**config.mk**
```make
export PLATFORM = ihp-sg13g2
export DESIGN_NAME = ps2_key_event_ctrl
export DESIGN_NICKNAME = d
export VERILOG_FILES = /design/src/rtl/ps2_pkg.sv /design/src/rtl/ps2_event_fifo.sv /design/src/rtl/ps2_key_event_ctrl.sv
export SDC_FILE = /design/constraint.sdc
export NUM_CORES = 1
export LEC_CHECK = 0
export BUFFER_PORTS_ARGS = -buffer_cell sg13g2_buf_1
export CAP_MARGIN = 0
export CORE_MARGIN = 20
export CORE_UTILIZATION = 59
export DETAILED_ROUTE_END_ITERATION = 6
export PLACE_DENSITY = 0.78
export RECOVER_POWER = 50
export SLEW_MARGIN = 20
export SYNTH_ARGS = -nofsm -noshare
export SYNTH_HDL_FRONTEND = slang
export SYNTH_HIERARCHICAL = 1
export SYNTH_SLANG_ARGS = --single-unit
```
**constraint.sdc**
```tcl
create_clock -name clk -period 2 [get_ports clk]
set_input_delay 0.3 -clock clk [delete_from_list [all_inputs] [get_ports clk]]
set_output_delay 0.3 -clock clk [all_outputs]
set_load 0.005 [all_outputs]
```
**src/rtl/ps2_pkg.sv**
```systemverilog
// Shared PS/2 decoder definitions: prefix codes, the 16-key scan-code map,
// decoder state encoding and the key-index type.
package ps2_pkg;

  localparam logic [7:0] SC_E0 = 8'hE0;
  localparam logic [7:0] SC_F0 = 8'hF0;

  typedef logic [3:0] key_idx_t;

  typedef enum logic [1:0] {
    ST_IDLE,
    ST_BRK,
    ST_EXT,
    ST_EXT_BRK
  } dec_state_t;

  typedef struct packed {
    logic     hit;
    key_idx_t idx;
  } key_lookup_t;

  localparam logic [7:0] KEY_CODES [16] = '{
    8'h16, 8'h1E, 8'h26, 8'h25, 8'h2E, 8'h36, 8'h3D, 8'h3E,
    8'h46, 8'h15, 8'h1D, 8'h24, 8'h2D, 8'h2C, 8'h35, 8'h3C
  };

  function automatic key_lookup_t key_lookup(input logic [7:0] code);
    key_lookup_t r;
    r.hit = 1'b0;
    r.idx = '0;
    for (int i = 0; i < 16; i++) begin
      if (KEY_CODES[i] == code) begin
        r.hit = 1'b1;
        r.idx = key_idx_t'(i);
      end
    end
    return r;
  endfunction

endpackage

```
**src/rtl/ps2_event_fifo.sv**
```systemverilog
// First-word-fall-through event FIFO; head is visible whenever not empty.
// A push into a full FIFO is dropped unless a pop happens on the same edge.
module ps2_event_fifo #(
  parameter int DEPTH  = 4,
  parameter int DATA_W = 5
) (
  input  logic                       clk,
  input  logic                       rst,
  input  logic                       push,
  input  logic [DATA_W-1:0]          push_data,
  input  logic                       pop,
  output logic                       rd_vld,
  output logic [DATA_W-1:0]          rd_data,
  output logic [$clog2(DEPTH):0]     level,
  output logic                       drop
);

  localparam int AW = $clog2(DEPTH);
  localparam int LW = AW + 1;

  logic [DATA_W-1:0] mem [DEPTH];
  logic [AW-1:0]     wr_ptr;
  logic [AW-1:0]     rd_ptr;
  logic [LW-1:0]     count;
  logic              full;
  logic              do_pop;
  logic              do_push;

  assign full    = (count == LW'(DEPTH));
  assign do_pop  = pop && (count != '0);
  assign do_push = push && (!full || do_pop);
  assign drop    = push && full && !do_pop;

  // Storage carries data only, so it is left out of reset.
  always_ff @(posedge clk) begin
    if (do_push) mem[wr_ptr] <= push_data;
  end

  always_ff @(posedge clk or posedge rst) begin
    if (rst) begin
      wr_ptr <= '0;
      rd_ptr <= '0;
      count  <= '0;
    end else begin
      if (do_push) wr_ptr <= wr_ptr + AW'(1);
      if (do_pop)  rd_ptr <= rd_ptr + AW'(1);
      case ({do_push, do_pop})
        2'b10:   count <= count + LW'(1);
        2'b01:   count <= count - LW'(1);
        default: count <= count;
      endcase
    end
  end

  assign rd_vld  = (count != '0);
  assign rd_data = rd_vld ? mem[rd_ptr] : '0;
  assign level   = count;

endmodule

```
**src/rtl/ps2_key_event_ctrl.sv**
```systemverilog
// PS/2 set-2 scan-code decoder producing press/release events into a FIFO.
// Optional macro PS2_TYPEMATIC_FILTER_EN suppresses redundant press/release events.
module ps2_key_event_ctrl
  import ps2_pkg::*;
#(
  parameter int FIFO_DEPTH     = 4,
  parameter int PREFIX_TIMEOUT = 2500000
) (
  input  logic                          clk,
  input  logic                          rst,
  input  logic                          rx_valid,
  input  logic [7:0]                    rx_data,
  input  logic                          rx_error,
  output logic                          evt_valid,
  input  logic                          evt_ready,
  output logic [3:0]                    evt_key,
  output logic                          evt_release,
  output logic [15:0]                   key_state,
  output logic [$clog2(FIFO_DEPTH):0]   fifo_level,
  output logic                          overflow,
  input  logic                          clr_overflow
);

  localparam int TW = $clog2(PREFIX_TIMEOUT + 1);
  localparam logic [TW-1:0] TMO_LAST = TW'(PREFIX_TIMEOUT - 1);

  dec_state_t   state;
  dec_state_t   state_nxt;
  logic [TW-1:0] tmo_cnt;
  logic          tmo_hit;
  key_lookup_t   lk;
  logic          byte_ok;
  logic          dec_press;
  logic          dec_rel;
  logic          evt_vld_p0;
  logic [4:0]    evt_data_p0;
  logic [15:0]   key_state_nxt;
  logic [4:0]    head_data;
  logic          drop;

  assign tmo_hit = (state != ST_IDLE) && !rx_valid && (tmo_cnt == TMO_LAST);

  always_ff @(posedge clk or posedge rst) begin
    if (rst) begin
      state   <= ST_IDLE;
      tmo_cnt <= '0;
    end else begin
      state <= state_nxt;
      if (rx_valid || (state == ST_IDLE) || tmo_hit) tmo_cnt <= '0;
      else                                           tmo_cnt <= tmo_cnt + TW'(1);
    end
  end

  always_comb begin
    state_nxt = state;
    if (rx_valid) begin
      if (rx_error) begin
        state_nxt = ST_IDLE;
      end else begin
        case (state)
          ST_IDLE: begin
            if (rx_data == SC_F0)      state_nxt = ST_BRK;
            else if (rx_data == SC_E0) state_nxt = ST_EXT;
          end
          ST_EXT:  state_nxt = (rx_data == SC_F0) ? ST_EXT_BRK : ST_IDLE;
          default: state_nxt = ST_IDLE;
        endcase
      end
    end else if (tmo_hit) begin
      state_nxt = ST_IDLE;
    end
  end

  // Stage p0: decoded event from the byte on rx_data, enqueued on this edge.
  always_comb begin
    lk        = key_lookup(rx_data);
    byte_ok   = rx_valid && !rx_error && lk.hit;
    dec_press = byte_ok && (state == ST_IDLE);
    dec_rel   = byte_ok && (state == ST_BRK);
`ifdef PS2_TYPEMATIC_FILTER_EN
    evt_vld_p0 = (dec_press && !key_state[lk.idx]) || (dec_rel && key_state[lk.idx]);
`else
    evt_vld_p0 = dec_press || dec_rel;
`endif
    evt_data_p0   = {dec_rel, lk.idx};
    key_state_nxt = key_state;
    if (dec_press) key_state_nxt[lk.idx] = 1'b1;
    if (dec_rel)   key_state_nxt[lk.idx] = 1'b0;
  end

  always_ff @(posedge clk or posedge rst) begin
    if (rst) begin
      key_state <= '0;
      overflow  <= 1'b0;
    end else begin
      key_state <= key_state_nxt;
      if (drop)              overflow <= 1'b1;
      else if (clr_overflow) overflow <= 1'b0;
    end
  end

  ps2_event_fifo #(
    .DEPTH  (FIFO_DEPTH),
    .DATA_W (5)
  ) u_fifo (
    .clk       (clk),
    .rst       (rst),
    .push      (evt_vld_p0),
    .push_data (evt_data_p0),
    .pop       (evt_ready),
    .rd_vld    (evt_valid),
    .rd_data   (head_data),
    .level     (fifo_level),
    .drop      (drop)
  );

  assign evt_release = head_data[4];
  assign evt_key     = head_data[3:0];

endmodule

```
==> qor.yml <==
cts_sinks: 68
synthMuxAreaShare_pct: 8.77
root_buffer: "buf_4"
yosysMostFrequentCell: "dfrbpq_1"
crit_path_max_fanout: 8
vias: 2855
period_share_pct: 84.3
rsz0062_at_grt: "false"
synth_area_per_cell_sq_um: 17.5
netlist_instances: 372
grt_pass1_wl_um: 17300
fmaxAchievable_ghz: 0.593
start_kind: "primary input"
nets: 471
io_pins: 40
maxSlewHeadroom_pct: 83.7
syn-cell-area_sq_um: 6520
hold_viol_final: 0
cts_tree: "built"
use_metal4_pct: 0.284
clock_path_buffers: 2
finClkSkew_ns: 0.00551
top_usage_layer: "Metal2"
violations: "fanout limit"
synth_top_area_share_pct: 51.1
ctsResizeCount: 0
synth_largest_area_cell: "dfrbpq_1"
arrival_ns: 1.89
yosysSeqAreaShare_pct: 51.1
instances_no_fill: 467
drv_fanout: 1
track_usage_pct: 7.19
area_delta_synth_final_pct: 13.7
initial_core_util_pct: 61.0
yosysWarningCount: 4
drtPass1Iterations: 4
drive_gt1_share_pct: 4.93
worst_ir_drop_vdd_mv: 3.47
min_path_cells: 3
die-area_sq_um: 21000
dp_hpwl_um: 8230
fin_area_sq_um: 7410
vias_per_cell: 6.11
synth_xor_area_share_pct: 6.02
drv_slew: 0
synth_flop_cell: "dfrbpq_1"
setup_slack_ns: 0.313
wl_per_cell_um: 23.2
synth_compound_area_share_pct: 6.93
hold_buffers: 0
register_area_sq_um: 3330
taps: 0
first_global_vias: 2853
fin_crit_ns: 1.69
antenna_found_initial: 0
setup_tns_ns: 0
ant_nets: 0
status: "finished with violations"
synthTopCellsByArea: "dfrbpq_1 51%, mux2_1 5.8%, nand2_1 5.0%"
numPortBuffers: 39
dp.cells: 438
insertion_delay_ns: 0.33
place_congestion: 0.527
ys_types: 35
grt_max_degree: 17
antennaDiodeCount: 0
multi_input_area_sq_um: 2920
hold_class: "in -> reg"
power.density_nw_per_um2: 446
numCtsBuffers: 17
max_slew.worst_pin.slew_ns: 0.409
leakagePower_nw: 240
clk_pin_slew_worst_paths_ns: 0.03
setup_viol: 0
chipWidth_um: 145
grt_util_metal3_pct: 11.3
htreeDepth: 4
critPathKind: "in -> reg"
gr-usage-metal2_pct: 18.1
post-cts-setup-buffers: 0
dp_slack_ns: 0.0669
placed_area_sq_um: 6950
max_cap_violations: 0
fin_util_pct: 69.4
drt_iter0_markers: 191
r2r_cells: 8
end_kind: "register"
synthTopCellsByCount: "68 x dfrbpq_1, 45 x nand2_1, 39 x nor2_1"
grt_overflow: 0
core-area_sq_um: 10700
rows: 27
die_y_um: 145
cp_data_required_time_ns: 2.20
drt-total-wl_um: 10800
synth_comb_area_leader: "simple AND/OR/NAND/NOR gates"
synthSimpleGateAreaFrac_pct: 23.2
nFillCells: 509
ys_ff_latch: 68
drc: 0
==> metal layers <==
metal,routed length [um],vias to the layer above
Metal3,4820,93
Metal5,5,-
Metal2,5520,1267
Metal4,472,2
Metal1,-,1493
==> path summary, 6_finish.rpt <==
path / start / end / slack [ns]
worst min register to register: key_state[14] / key_state[14] / 0.28
max in group asynchronous: rst / key_state[5] / 1.16
min in group asynchronous: rst / overflow / 0.33
worst min-delay path: clr_overflow / overflow / 0.18
worst max-delay path: rx_data[6] / u_fifo/level[2] / 0.31
worst max register to register: tmo_cnt[0] / tmo_cnt[13] / 0.44
==> logic make-up after synthesis <==
family                    after synthesis
xor gates and xnor gates               27
other                                   1
muxes                                  26
and+or+nand+nor                       171
DFF                                    68
buffers and inverters                  32
AOI/OAI and AO/OA                      47
==> state kept, by name (all words and copies together) (netlist names) <==
signal,cells
key_state,16
overflow,1
state,2
tmo_cnt,22
u_fifo/level,3
u_fifo/mem,20
u_fifo/rd_ptr,2
u_fifo/wr_ptr,2
==> power by group <==
group | switching [mW] | internal, mW | total, mW
combinational | 0.111 | 0.176 | 0.287
sequential | 0.0716 | 1.94 | 2.01
clock | 0.385 | 0.620 | 1.00
==> critical path: stages <==
cell and delay, ns:
buf_1 0.10, nor2_1 0.27, nand3_1 0.19, a21o_1 0.15
nand3b_1 0.06, a21oi_1 0.06, nor2_1 0.16, buf_1 0.19
nor2b_1 0.15, and2_1 0.11, o21ai_1 0.07, a21oi_1 0.08
==> stage by stage <==
| stage | hold slack (ns) | power (mW) |
|---|---|---|
| 2_1_floorplan | 0.270 | 2.25 |
| 3_3_place_gp | 0.271 | 2.31 |
| 3_5_place_dp | 0.275 | 2.32 |
| 4_1_cts | 0.174 | 3.33 |
| 5_1_grt | 0.179 | 3.41 |
| 6_report | 0.184 | 3.30 |
==> final cells by class <==
cell class / instances / area share, %
multi-input combinational: 271 / 39.5
tie: 20 / 1.96
sequential: 68 / 45.0
inverter: 13 / 0.955
clock inverter: 12 / 0.882
timing repair buffer: 66 / 6.47
clock buffer: 17 / 5.29
==> layout by cell type, fill, tap and decap left out, types with 2 or more instances in the layout <==
| cell | n |
|---|---|
| and2_1 | 11 |
| buf_1 | 66 |
| nand4_1 | 9 |
| nand2_1 | 45 |
| o21ai_1 | 33 |
| dfrbpq_1 | 68 |
| nor3_1 | 8 |
| nand2b_1 | 7 |
| a21oi_1 | 6 |
| and3_1 | 2 |
| nor4_1 | 4 |
| and4_1 | 3 |
| tiehi | 20 |
| nand3_1 | 20 |
| nor2_1 | 39 |
| xnor2_1 | 13 |
| a22oi_1 | 3 |
| nand3b_1 | 4 |
| mux4_1 | 5 |
| a21o_1 | 4 |
| mux2_1 | 21 |
| xor2_1 | 14 |
| buf_8 | 16 |
| and4_2 | 2 |
| inv_1 | 25 |
| nor2b_1 | 10 |
| or4_1 | 2 |
(Power assumes the default switching activity.)
